`config.mk`:
```
export PLATFORM = ihp-sg13g2
export DESIGN_NAME = coproc_ctrl_fsm
export DESIGN_NICKNAME = d
export VERILOG_FILES = /design/src/rtl/coproc_ctrl_pkg.sv /design/src/rtl/coproc_ctrl_timer.sv /design/src/rtl/coproc_ctrl_fsm.sv
export SDC_FILE = /design/constraint.sdc
export NUM_CORES = 1
export LEC_CHECK = 0
export BUFFER_PORTS_ARGS = -buffer_cell sg13g2_buf_4
export CAP_MARGIN = 10
export CORE_MARGIN = 22
export CORE_UTILIZATION = 45
export DETAILED_ROUTE_END_ITERATION = 7
export PLACE_DENSITY = 0.79
export SKIP_CTS_REPAIR_TIMING = 1
export SLEW_MARGIN = 20
export SYNTH_ARGS = -nofsm -noshare
export SYNTH_HDL_FRONTEND = slang
export SYNTH_SLANG_ARGS = --single-unit
```
`constraint.sdc`:
```
create_clock -name clk -period 1.7 [get_ports clk]
set_input_delay 0.17 -clock clk [delete_from_list [all_inputs] [get_ports clk]]
set_output_delay 0.17 -clock clk [all_outputs]
set_load 0.01 [all_outputs]
```
`src/rtl/coproc_ctrl_pkg.sv`:
```
// Shared types and constants for the coprocessor control sequencer:
// data/address widths, opcode values, opcode classes and FSM states.
package coproc_ctrl_pkg;

  localparam int ADDR_W = 8;
  localparam int DATA_W = 16;
  localparam int OP_W   = 4;

  typedef enum logic [OP_W-1:0] {
    OP_NOP   = 4'd0,
    OP_LOAD  = 4'd1,
    OP_ADD   = 4'd2,
    OP_SUB   = 4'd3,
    OP_MUL   = 4'd4,
    OP_AND   = 4'd5,
    OP_OR    = 4'd6,
    OP_XOR   = 4'd7,
    OP_STORE = 4'd8
  } opcode_e;

  typedef enum logic [1:0] {
    CLS_NOP,
    CLS_LOAD,
    CLS_ALU,
    CLS_STORE
  } op_class_e;

  typedef enum logic [2:0] {
    ST_IDLE,
    ST_WR,
    ST_RD,
    ST_RWAIT,
    ST_RHOLD,
    ST_ASTART,
    ST_AWAIT,
    ST_DONE
  } state_e;

  // Any opcode with bit 3 set is a STORE; 2..7 are ALU operations.
  function automatic op_class_e op_class(input logic [OP_W-1:0] op);
    if (op[3])
      return CLS_STORE;
    else if (op == OP_NOP)
      return CLS_NOP;
    else if (op == OP_LOAD)
      return CLS_LOAD;
    else
      return CLS_ALU;
  endfunction

endpackage

```
`src/rtl/coproc_ctrl_timer.sv`:
```
// Loadable up-counter with a terminal-count flag. The sequencer shares one
// instance between the memory read-latency wait and the ALU watchdog.
module coproc_ctrl_timer #(
  parameter int CNT_W = 8
) (
  input  logic             clk,
  input  logic             rst_n,
  input  logic             load,
  input  logic [CNT_W-1:0] load_val,
  input  logic             en,
  input  logic [CNT_W-1:0] limit,
  output logic             tc
);

  logic [CNT_W-1:0] cnt;

  // Count register: load has priority over increment.
  always_ff @(posedge clk) begin
    if (!rst_n)
      cnt <= '0;
    else if (load)
      cnt <= load_val;
    else if (en)
      cnt <= cnt + 1'b1;
  end

  assign tc = (cnt == limit);

endmodule

```
`src/rtl/coproc_ctrl_fsm.sv`:
```
// Coprocessor control sequencer: accepts one decoded instruction at a time
// and drives memory read/write or ALU start/done handshakes, returning LOAD
// results and pulsing done when each instruction retires.
// Optional build macro CTRL_TIMEOUT_EN enables the ALU watchdog and sticky err.
module coproc_ctrl_fsm
  import coproc_ctrl_pkg::*;
#(
  parameter int MEM_RD_LAT     = 2,
  parameter int TIMEOUT_CYCLES = 1024
) (
  input  logic              clk,
  input  logic              rst_n,
  input  logic              instr_valid,
  output logic              instr_ready,
  input  logic [OP_W-1:0]   dec_opcode,
  input  logic [ADDR_W-1:0] dec_adrs,
  input  logic [DATA_W-1:0] dec_data,
  output logic [ADDR_W-1:0] mem_addr,
  output logic [DATA_W-1:0] mem_wdata,
  output logic              mem_we,
  output logic              mem_re,
  input  logic [DATA_W-1:0] mem_rdata,
  output logic [OP_W-1:0]   alu_op,
  output logic              alu_start,
  input  logic              alu_done,
  output logic              result_valid,
  output logic [DATA_W-1:0] result_data,
  input  logic              result_ready,
  output logic              busy,
  output logic              done,
  output logic              err,
  input  logic              err_clr
);

  localparam int CNT_MAX = (TIMEOUT_CYCLES > MEM_RD_LAT) ? TIMEOUT_CYCLES : MEM_RD_LAT;
  localparam int CNT_W   = $clog2(CNT_MAX + 1);
  localparam logic [CNT_W-1:0] RD_LIM = CNT_W'(MEM_RD_LAT - 1);

  state_e            state_q, state_d;
  logic [OP_W-1:0]   op_q;
  logic [ADDR_W-1:0] adrs_q;
  logic [DATA_W-1:0] data_q;
  logic [DATA_W-1:0] result_q;
  logic              err_q;
  logic              accept;
  logic              tmr_load, tmr_en, tmr_tc;
  logic [CNT_W-1:0]  tmr_limit;
  logic              wd_expire;

  assign accept = instr_valid && (state_q == ST_IDLE);

  // The timer restarts from zero on entry to RWAIT (loaded in RD) and on
  // entry to AWAIT (loaded in ASTART).
  assign tmr_load = (state_q == ST_RD) || (state_q == ST_ASTART);

`ifdef CTRL_TIMEOUT_EN
  localparam logic [CNT_W-1:0] WD_LIM = CNT_W'(TIMEOUT_CYCLES - 1);

  assign tmr_en    = (state_q == ST_RWAIT) || (state_q == ST_AWAIT);
  assign tmr_limit = (state_q == ST_AWAIT) ? WD_LIM : RD_LIM;
  assign wd_expire = (state_q == ST_AWAIT) && tmr_tc && !alu_done;

  // Sticky watchdog error; a clear request wins over a same-cycle expiry.
  always_ff @(posedge clk) begin
    if (!rst_n)
      err_q <= 1'b0;
    else if (err_clr)
      err_q <= 1'b0;
    else if (wd_expire)
      err_q <= 1'b1;
  end
`else
  logic unused_err_clr;

  assign tmr_en         = (state_q == ST_RWAIT);
  assign tmr_limit      = RD_LIM;
  assign wd_expire      = 1'b0;
  assign err_q          = 1'b0;
  assign unused_err_clr = err_clr;
`endif

  coproc_ctrl_timer #(
    .CNT_W(CNT_W)
  ) u_timer (
    .clk      (clk),
    .rst_n    (rst_n),
    .load     (tmr_load),
    .load_val ('0),
    .en       (tmr_en),
    .limit    (tmr_limit),
    .tc       (tmr_tc)
  );

  // State register.
  always_ff @(posedge clk) begin
    if (!rst_n)
      state_q <= ST_IDLE;
    else
      state_q <= state_d;
  end

  // Next-state logic.
  always_comb begin
    state_d = state_q;
    unique case (state_q)
      ST_IDLE: begin
        if (instr_valid) begin
          unique case (op_class(dec_opcode))
            CLS_NOP:   state_d = ST_DONE;
            CLS_LOAD:  state_d = ST_RD;
            CLS_ALU:   state_d = ST_ASTART;
            CLS_STORE: state_d = ST_WR;
            default:   state_d = ST_IDLE;
          endcase
        end
      end
      ST_WR:     state_d = ST_DONE;
      ST_RD:     state_d = ST_RWAIT;
      ST_RWAIT:  if (tmr_tc) state_d = ST_RHOLD;
      ST_RHOLD:  if (result_ready) state_d = ST_DONE;
      ST_ASTART: state_d = ST_AWAIT;
      ST_AWAIT:  if (alu_done || wd_expire) state_d = ST_DONE;
      ST_DONE:   state_d = ST_IDLE;
      default:   state_d = ST_IDLE;
    endcase
  end

  // Output decode: all strobes are single-state Moore outputs.
  always_comb begin
    instr_ready  = 1'b0;
    busy         = 1'b1;
    done         = 1'b0;
    mem_we       = 1'b0;
    mem_re       = 1'b0;
    alu_start    = 1'b0;
    result_valid = 1'b0;
    unique case (state_q)
      ST_IDLE: begin
        instr_ready = 1'b1;
        busy        = 1'b0;
      end
      ST_WR:     mem_we       = 1'b1;
      ST_RD:     mem_re       = 1'b1;
      ST_RHOLD:  result_valid = 1'b1;
      ST_ASTART: alu_start    = 1'b1;
      ST_DONE:   done         = 1'b1;
      default:   ;
    endcase
  end

  // Instruction fields latched on accept; LOAD data captured on the last
  // latency cycle. Cleared by reset so a reset drops any pending result.
  always_ff @(posedge clk) begin
    if (!rst_n) begin
      op_q     <= '0;
      adrs_q   <= '0;
      data_q   <= '0;
      result_q <= '0;
    end else begin
      if (accept) begin
        op_q   <= dec_opcode;
        adrs_q <= dec_adrs;
        data_q <= dec_data;
      end
      if ((state_q == ST_RWAIT) && tmr_tc)
        result_q <= mem_rdata;
    end
  end

  assign mem_addr    = adrs_q;
  assign mem_wdata   = data_q;
  assign alu_op      = op_q;
  assign result_data = result_q;
  assign err         = err_q;

endmodule

```
==> summary.txt, run 1 <==
Run status
  • Outcome: complete, but fails checks
  • Failing checks: fanout limit

Clock network
  • Root Buffer: buf_4
  • Clock Latency Late Sink: 0.32 ns
  • Clk sinks: 58
  • Max clock buf depth: 2
  • H-tree levels: 4
  • CTS tree: built
  • CTS Buf Count: 17
  • Clock transition at path regs: 0.03 ns

Detailed routing
  • Antenna-violating nets left: 0
  • Detailed-route via count: 2590
  • Number of DRC markers in iteration 0: 80
  • Initial DRT Pass Iterations: 4
  • DRT Wirelength: 11600 um
  • Vias/cell: 5.23
  • WL/cell: 23.5 um
  • # DRC: 0

Timing
  • Final setup fails: 0
  • Worst-case clock skew: 0.00280 ns
  • Unrepaired setup endpoints after global routing: false
  • Tmin final: 1.57 ns
  • Final worst setup slack: 0.133 ns
  • Slew headroom: 0.817
  • Final setup TNS: 0 ns
  • Final hold viol count: 0
  • Final worst-path cycle share: 0.922
  • Max-fanout violation count: 1
  • FMAX: 638 MHz
  • Final Slew Violations: 0
  • Least-Margin Pin Slew: 0.458 ns

Final layout
  • Diode count: 0
  • Fin cells: 495
  • Area grow syn2layout: 44.9%
  • Proportion of layout cells with a drive suffix above 1: 0.242
  • # fillers: 564
  • Final net count: 541
  • Most frequent cells in the layout: 100 x buf_4, 58 x dfrbpq_1, 58 x tiehi
  • Commonest non-fill, non-tap cell in the layout: buf_4

Floorplan
  • DIE WIDTH: 151 um
  • # IOs: 102
  • Tap Count: 0
  • Initial Utilization: 0.454
  • Full die area: 22700 um^2
  • FP Rows: 28
  • Core area: 11300 um^2
  • Die Y: 151 um

Critical path
  • Required time of the critical path: 1.53 ns
  • R2R cell count: 6
  • Slowest-stage cell, CP: nor3_2
  • CP delay by family, top: buffers and inverters
  • Max incr delay on CP: 0.25 ns
  • Crit-path max FO: 8
  • Startpoint class of the critical path: flip-flop
  • CP Class: flip-flop to primary output
  • Critical path, cell by cell: buf_1 > nor3_2 > buf_2 > buf_1 > buf_4
  • CP most frequent cell: buf_1
  • Element type at the critical path end: primary output
  • R2R Setup Slk: 0.38 ns
  • Reg2reg start: state_q[2]
  • CP Data Arrival Time: 1.40 ns
  • Crit path buffers/inverters: 4
  • Worst r2r dst: mem_wdata[9]
  • Logic depth of the worst setup path including buffers: 5

Synth
  • Gate Count Post-Synth: 309
  • Ys Warns: 1
  • Cell Area, Synth: 5120 um^2
  • Largest cells by area after synthesis: dfrbpq_1 55%, nand3_1 8.7%, a21oi_1 8.1%
  • Main synth FF type: dfrbpq_1
  • Syn Area/Cell: 16.6 um^2
  • Yosys cell types: 31
  • Leading area contributor after synthesis: dfrbpq_1
  • FF+latch count, synth: 58
  • Synth top area share: 0.555
  • Seq/Total Area, Yosys: 0.555

Global route
  • Initial antenna violation count: 0
  • Vias in the first global route: 2701
  • First-pass GRT wire length: 17900 um
  • Largest net degree at the start of global routing: 17
  • GRT Total Usage: 0.0724
  • Grt ovf: 0

Power and ir drop
  • Clk pwr share: 0.265
  • Peak supply drop: 8.18 mV
  • Combinational share of power: 0.229
  • Switching share of power: 0.235
  • Sw Pwr: 0.985 mW
  • Power Density: 566 nW/um^2
  • Sequential Power Share: 0.506
  • Leak: 291 nW
  • Int Pwr: 3.21 mW

Hold path
  • Hold Path Stages: 3
  • Worst Hold Launch: dec_data[13]
  • Hold WC Path Type: input pin to flip-flop
  • Hold Path Sink: mem_wdata[13]

Placed design
  • Pre-CTS WS: 0.376 ns
  • Dpl cells: 472
  • Gp weighted congestion: 0.546
  • Port buffer count: 99
  • Hpwl dp: 9630 um

Job
  • Max-cap viol count: 0
synth_stat cells, types with 2 or more instances:
master and number:
dfrbpq_1 58, nor2_1 13, nor3_1 4, a221oi_1 2, inv_1 12, and4_1 2
buf_2 2, nor2b_1 5, o21ai_1 22, nand3_1 49, nand2_1 32, nor4_1 2
buf_1 23, nand4_1 5, and2_1 7, a21oi_1 46, a21o_1 2, nor3_2 2
mux2_1 4, xnor2_1 6
layout make-up:
| cell class | instances | area (um^2) | area share |
|---|---|---|---|
| Sequential cell | 58 | 2840 | 0.383 |
| Clock buffer | 17 | 392 | 0.0528 |
| Timing Repair Buffer | 133 | 1690 | 0.227 |
| Multi-Input combinational cell | 210 | 1980 | 0.266 |
| Tie cell | 59 | 428 | 0.0577 |
| Clock inverter | 6 | 32.7 | 0.00440 |
| Inverter | 12 | 65.3 | 0.00880 |
stage by stage:
stage | util | instance area, um^2 | power (mW) | hold slack (ns)
global route | 0.658 | 7420 | 4.39 | 0.00313
global placement | 0.620 | 7000 | 3.08 | 0.288
detailed placement | 0.620 | 7000 | 3.11 | 0.293
finish | 0.658 | 7420 | 4.20 | 0.0192
floorplan | - | 5540 | 2.67 | 0.269
CTS | 0.658 | 7420 | 4.23 | 0.0111
power by group through the flow:
stage / clock, mW / combinational, mW / sequential (mW)
finish: 1.11 / 0.961 / 2.12
global route: 1.20 / 1.06 / 2.13
CTS: 1.14 / 0.971 / 2.13
detailed placement: 0 / 0.967 / 2.14
global placement: 0 / 0.947 / 2.14
floorplan: 0 / 0.531 / 2.14
registers in the layout, summed over array words and instances (netlist names):
signal	cells
alu_op	4
state_q	3
mem_addr	8
mem_wdata	16
u_timer.cnt	11
result_data	16
cell families (layout without fill, tap and decap cells):
group           count (synthesis)  count (layout)  share of synthesized area
buf+inv                        39             168                     0.0563
simple gates                  128             128                      0.224
other cells                     2              59                    0.00283
compound gates                 72              72                      0.131
mux                             4               4                     0.0142
xor+xnor                        6               6                     0.0170
flops                          58              58                      0.555
per-layer routing:
metal	GRT usage	wire, um	share of wire	up-vias
Metal1	-	-	-	1422
Metal4	0	126	0.011	6
Metal3	0.103	4670	0.40	40
Metal5	0	10	0.00086	-
Metal2	0.199	6800	0.59	1122
how the worst max path moves through the flow:
stage | start | to | slack, ns
floorplan | state_q[2] | u_timer.cnt[9] | 0.55
global placement | state_q[0] | mem_wdata[5] | 0.43
detailed placement | state_q[0] | mem_wdata[9] | 0.38
CTS | state_q[0] | instr_ready | 0.11
global route | state_q[2] | busy | 0.007
finish | state_q[2] | instr_ready | 0.13
worst reg2reg max path, stage delays in order (launching register included):
cell      delay, ns
dfrbpq_1       0.19
buf_1          0.15
nor3_2         0.25
nand2_1        0.27
buf_1          0.20
nand2_1        0.08
a21oi_1        0.07
Note: power is estimated with default switching activity, not from simulation.
==> run 2: changes to the inputs <==
BUFFER_PORTS_ARGS = default   (was -buffer_cell sg13g2_buf_4)
DONT_BUFFER_PORTS = 1   (was default)
PLACE_DENSITY = 0.68   (was 0.79)
==> summary.txt, run 2 (synthesis results as in run 1) <==
Clock network
  • Clock Latency Late Sink: 0.33 ns (about the same)
  • Clock transition at path regs: 0.03 ns (about the same)
  • H-tree levels: 4 (unchanged)
  • Max clock buf depth: 2 (unchanged)
  • Clk sinks: 58 (unchanged)
  • CTS tree: built
  • Root Buffer: buf_4
  • CTS Buf Count: 17 (unchanged)

Floorplan
  • FP Rows: 28 (unchanged)
  • Die Y: 151 um (unchanged)
  • DIE WIDTH: 151 um (unchanged)
  • Tap Count: 0 (unchanged)
  • # IOs: 102 (unchanged)
  • Full die area: 22700 um^2 (unchanged)
  • Initial Utilization: 0.454 (unchanged)
  • Core area: 11300 um^2 (unchanged)

Global route
  • Vias in the first global route: 2269 (-16%)
  • Initial antenna violation count: 0 (unchanged)
  • First-pass GRT wire length: 15600 um (-13%)
  • Largest net degree at the start of global routing: 31 (+14)
  • GRT Total Usage: 0.0650 (-0.00742)
  • Grt ovf: 0 (unchanged)

Final layout
  • Footprint of the multi-input gates: 1980 um^2 (unchanged)
  • Commonest non-fill, non-tap cell in the layout: dlygate4sd3_1
  • Fin cells: 465 (-6.1%)
  • Cell area after layout: 7150 um^2 (-3.6%)
  • Finished Core Util: 0.634 (-0.0240)
  • Diode count: 0 (unchanged)
  • # fillers: 543 (-3.7%)
  • FF+latch area: 2840 um^2 (unchanged)
  • Final net count: 511 (-5.5%)
  • Area grow syn2layout: 39.6%
  • Proportion of layout cells with a drive suffix above 1: 0.0495 (-0.193)
  • Most frequent cells in the layout: 73 x dlygate4sd3_1, 58 x dfrbpq_1, 58 x tiehi

Detailed routing
  • Metal3 wire length: 4640 um (-0.75%)
  • Detailed-route via count: 2641 (+2.0%)
  • Number of DRC markers in iteration 0: 127 (+59%)
  • Vias/cell: 5.68 (+8.5%)
  • Initial DRT Pass Iterations: 4 (unchanged)
  • WL/cell: 26.7 um (+14%)
  • Antenna-violating nets left: 0 (unchanged)
  • DRT Wirelength: 12400 um (+6.9%)
  • Metal4 wire len: 538 um (+330%)
  • # DRC: 0 (unchanged)
  • WL Metal2: 7230 um (+6.3%)

Critical path
  • Crit-path max FO: 8 (unchanged)
  • CP delay by family, top: buffers and inverters
  • CP Class: flip-flop to flip-flop
  • Crit path buffers/inverters: 5 (+1)
  • Slowest-stage cell, CP: dlygate4sd3_1
  • Critical path, cell by cell: buf_1 > nor3_2 > buf_2 > buf_2 > buf_1 > nand3_1 > a21oi_1 > dlygate4sd3_1
  • Element type at the critical path end: flip-flop
  • Startpoint class of the critical path: flip-flop
  • CP Data Arrival Time: 1.85 ns (+0.45 ns)
  • Max incr delay on CP: 0.38 ns (+0.13 ns)
  • Required time of the critical path: 1.91 ns (+0.38 ns)

Timing
  • Max-fanout violation count: 1 (unchanged)
  • Least-Margin Pin Slew: 0.452 ns (-0.00545 ns)
  • Final setup fails: 0 (unchanged)
  • Tmin final: 1.63 ns (+0.0678 ns)
  • Hold_ws: 0.0309 ns (+0.0116 ns)
  • Final worst setup slack: 0.0653 ns (-0.0678 ns)
  • Slew headroom: 0.820 (+0.00217)
  • Worst-case clock skew: 0.00473 ns (+0.00193 ns)
  • Final hold viol count: 0 (unchanged)
  • Final setup TNS: 0 ns (unchanged)
  • Final Slew Violations: 0 (unchanged)
  • FMAX: 612 MHz (-4.1%)
  • Final worst-path cycle share: 0.962 (+0.0399)

Power and ir drop
  • Peak supply drop: 8.98 mV (+9.8%)
  • Int Pwr: 3.19 mW (-0.73%)
  • Clk pwr share: 0.268 (+0.003)
  • Sequential Power Share: 0.519 (+0.013)
  • Leak: 311 nW (+6.8%)
  • Sw Pwr: 0.981 mW (-0.36%)
  • Power Density: 583 nW/um^2 (+3.1%)
  • Switching share of power: 0.235 (+0.000671)
  • Total power: 4.17 mW (-0.65%)
  • Combinational share of power: 0.213 (-0.016)

Placed design
  • Dpl cells: 369 (-22%)
  • Gp weighted congestion: 0.538 (-1.6%)
  • DP Area: 5540 um^2 (-21%)
  • Port buffer count: 0 (-100%)
  • Hpwl dp: 8370 um (-13%)
  • Pre-CTS WS: 0.378 ns (+0.00119 ns)

Hold path
  • Hold WC Path Type: input pin to flip-flop

Run status
  • Failing checks: fanout limit
  • Outcome: complete, but fails checks

Job
  • Max-cap viol count: 0 (unchanged)
-- run 2: cell count changes in the layout (fill, tap and decap cells not counted), sizes merged --
cell / change
dlygate4sd3: +73
buf: -103
-- run 2: final timing paths --
check / start / endpoint / slack [ns] / cells after the start
worst max register to register: state_q[0] / mem_wdata[1] / 0.07 / 8
worst min register to register: mem_addr[3] / mem_addr[3] / 0.33 / 2
worst max-delay path: state_q[0] / mem_wdata[1] / 0.07 / 8
worst min-delay path: dec_opcode[0] / state_q[2] / 0.03 / 3
-- run 2: final cells by class --
type	count	share of cell area
Timing Repair Buffer	103	0.198
Clock buffer	17	0.0548
Sequential cell	58	0.397
Inverter	12	0.00913
Clock inverter	6	0.00457
Multi-Input combinational cell	210	0.277
Tie cell	59	0.0599
-- run 2: power groups by stage --
stage	Sequential, mW	Combinational, mW	Clock [mW]
CTS	2.17	0.657	1.13
detailed placement	2.19	0.654	0
global placement	2.18	0.645	0
finish	2.17	0.888	1.12
floorplan	2.14	0.531	0
global route	2.18	0.977	1.20
-- run 2: tightest hold or removal path: cells and delay by family --
kind / cells / cell delay (ns)
and+or+nand+nor: 2 / 0.10
AOI/OAI and AO/OA: 1 / 0.05
-- run 2: per-layer routing --
layer	share of wire	track usage	vias up
Metal2	0.58	0.171	1195
Metal1	-	-	1360
Metal3	0.37	0.0979	86
Metal4	0.043	0	0
Metal5	0	0	-
==> run 3: changes to the inputs <==
GPL_TIMING_DRIVEN = 0   (was default)
SYNTH_HIERARCHICAL = 1   (was default)
==> summary.txt, run 3 <==
Placed design
  • Hpwl dp: 8370 um (about the same)
  • Port buffer count: 0 (unchanged)
  • Dpl cells: 372 (+0.81%)
  • Gp weighted congestion: 0.549 (+2.2%)
  • Pre-CTS WS: -0.0930 ns (-0.471 ns)

Synth
  • Main synth FF type: dfrbpq_1
  • Gate Count Post-Synth: 280 (-9.4%)
  • Largest cells by area after synthesis: dfrbpq_1 52%, mux2_1 15%, and2_1 8.7%
  • FF+latch count, synth: 58 (unchanged)
  • Synth top area share: 0.522 (-0.0326)
  • Cell Area, Synth: 5440 um^2 (+6.2%)
  • Top-count cell post-synth: dfrbpq_1
  • Synth cell count leaders: 58 x dfrbpq_1, 52 x and2_1, 44 x mux2_1
  • Seq/Total Area, Yosys: 0.522 (-0.0326)
  • Ys Warns: 4 (+3)
  • Leading area contributor after synthesis: dfrbpq_1
  • Yosys cell types: 29 (-6.5%)
  • Syn Area/Cell: 19.4 um^2 (+17%)

Floorplan
  • Core area: 11600 um^2 (+2.7%)
  • Initial Utilization: 0.470 (+0.0156)
  • DIE WIDTH: 154 um (+2.2%)
  • # IOs: 102 (unchanged)
  • Die Y: 154 um (+2.2%)
  • Tap Count: 0 (unchanged)
  • FP Rows: 28 (unchanged)
  • Full die area: 23700 um^2 (+4.4%)

Critical path
  • Crit-path max FO: 8 (unchanged)
  • Reg2reg start: u_timer/cnt[0]
  • CP startpoint: u_timer/cnt[0]
  • CP Data Arrival Time: 1.82 ns (-0.03 ns)
  • Required time of the critical path: 1.92 ns (about the same)
  • CP Class: flip-flop to flip-flop
  • Element type at the critical path end: flip-flop
  • Startpoint class of the critical path: flip-flop

Clock network
  • Max clock buf depth: 2 (unchanged)
  • Clock transition at path regs: 0.03 ns (about the same)
  • CTS tree: built
  • Root Buffer: buf_4
  • Clk sinks: 58 (unchanged)
  • Clock Latency Late Sink: 0.33 ns (about the same)
  • CTS Buf Count: 17 (unchanged)
  • H-tree levels: 4 (unchanged)

Detailed routing
  • Metal4 wire len: 6 um (-99%)
  • WL Metal2: 5770 um (-20%)
  • Metal3 wire length: 4590 um (-1.0%)
  • WL/cell: 26.1 um (-2.2%)
  • Number of DRC markers in iteration 0: 62 (-51%)
  • Detailed-route via count: 1957 (-26%)
  • Antenna-violating nets left: 0 (unchanged)
  • Vias/cell: 4.93 (-13%)
  • Initial DRT Pass Iterations: 4 (unchanged)
  • # DRC: 0 (unchanged)
  • DRT Wirelength: 10400 um (-16%)

Final layout
  • Fin cells: 397 (-15%)
  • Final net count: 443 (-13%)
  • Commonest non-fill, non-tap cell in the layout: tiehi
  • Most frequent cells in the layout: 59 x tiehi, 58 x dfrbpq_1, 51 x and2_1
  • Finished Core Util: 0.568 (-0.0662)
  • Diode count: 0 (unchanged)
  • Proportion of layout cells with a drive suffix above 1: 0.0831 (+0.0337)
  • Area grow syn2layout: 20.9%

Global route
  • Largest net degree at the start of global routing: 17 (-45%)
  • First-pass GRT wire length: 15400 um (-0.93%)
  • Vias in the first global route: 2137 (-5.8%)
  • Initial antenna violation count: 0 (unchanged)
  • Grt ovf: 0 (unchanged)
  • GRT Total Usage: 0.0606 (-0.00435)

Timing
  • Least-Margin Pin Slew: 0.328 ns (-0.125 ns)
  • Tmin final: 1.60 ns (-0.0339 ns)
  • Final worst setup slack: 0.0992 ns (+0.0339 ns)
  • Hold_ws: 0.0180 ns (-0.0129 ns)
  • Final Slew Violations: 0 (unchanged)
  • FMAX: 625 MHz (+2.1%)
  • Slew headroom: 0.869 (+0.0497)
  • Worst-case clock skew: 0.00591 ns (+0.00119 ns)
  • Unrepaired setup endpoints after global routing: false
  • Final setup fails: 0 (unchanged)
  • Final hold viol count: 0 (unchanged)
  • Final setup TNS: 0 ns (unchanged)
  • Max-fanout violation count: 1 (unchanged)
  • Final worst-path cycle share: 0.942 (-0.0199)

Power and ir drop
  • Sequential Power Share: 0.526 (+0.007)
  • Power Density: 685 nW/um^2 (+17%)
  • Int Pwr: 3.47 mW (+8.7%)
  • Sw Pwr: 1.04 mW (+5.6%)
  • Switching share of power: 0.230 (-0.00522)
  • Clk pwr share: 0.250 (-0.018)
  • Combinational share of power: 0.224 (+0.011)
  • Leak: 349 nW (+12%)
  • Peak supply drop: 6.31 mV (-30%)

Hold path
  • Worst Hold Launch: rst_n
  • Hold WC Path Type: input pin to flip-flop

Job
  • Max-cap viol count: 0 (unchanged)

Run status
  • Failing checks: fanout limit
  • Outcome: complete, but fails checks
==> run 3: per-layer routing <==
layer / track usage / up-vias / share of wire
Metal1: - / 1128 / -
Metal2: 0.153 / 827 / 0.56
Metal3: 0.0963 / 2 / 0.44
Metal4: 0 / 0 / 0.00058
Metal5: 0 / - / 0
==> run 3: metrics by stage <==
stage               instance area [um^2]  power [mW]
CTS                                 6530        4.53
detailed placement                  6110        3.40
global route                        6580        4.71
finish                              6580        4.50
global placement                    6010        3.33
floorplan                           6010        3.16
==> run 3: worst max-delay path: stages (launching register included) <==
cell,delay [ns]
dfrbpq_1,0.24
xnor2_1,0.12
nand3_1,0.08
nor3_1,0.21
nand2_1,0.14
nor2_2,0.11
buf_8,0.09
buf_1,0.21
mux2_1,0.21
and2_1,0.08
==> run 3: cells by family after synthesis <==
| kind of cell | share of synthesized area |
|---|---|
| simple gates | 0.169 |
| other cells | 0.00400 |
| mux | 0.147 |
| flops | 0.522 |
| buf+inv | 0.0507 |
| compound gates | 0.0487 |
| xor+xnor | 0.0587 |
==> run 3: power groups by stage <==
stage	Combinational (mW)	Clock, mW	Sequential, mW
finish	1.01	1.12	2.37
global route	1.11	1.20	2.40
CTS	1.01	1.15	2.38
floorplan	0.820	0	2.34
detailed placement	0.999	0	2.40
global placement	0.936	0	2.39
==> run 3: path summary, 6_finish.rpt <==
path                     end  slack, ns  cells after the start
max          result_data[12]        0.1                      9
min              mem_addr[1]       0.02                      2
max reg2reg  result_data[12]        0.1                      9
min reg2reg  u_timer/cnt[10]       0.36                      2
==> run 3: final cells by class <==
class                      count  area (um^2)
clock inverter                 6         32.7
inverter                       8         47.2
multi-input combinational    195         2320
clock buffer                  17          392
buffer                        16          232
fill                         630         5000
tie                           81          588
timing repair buffer          16          131
sequential                    58         2840
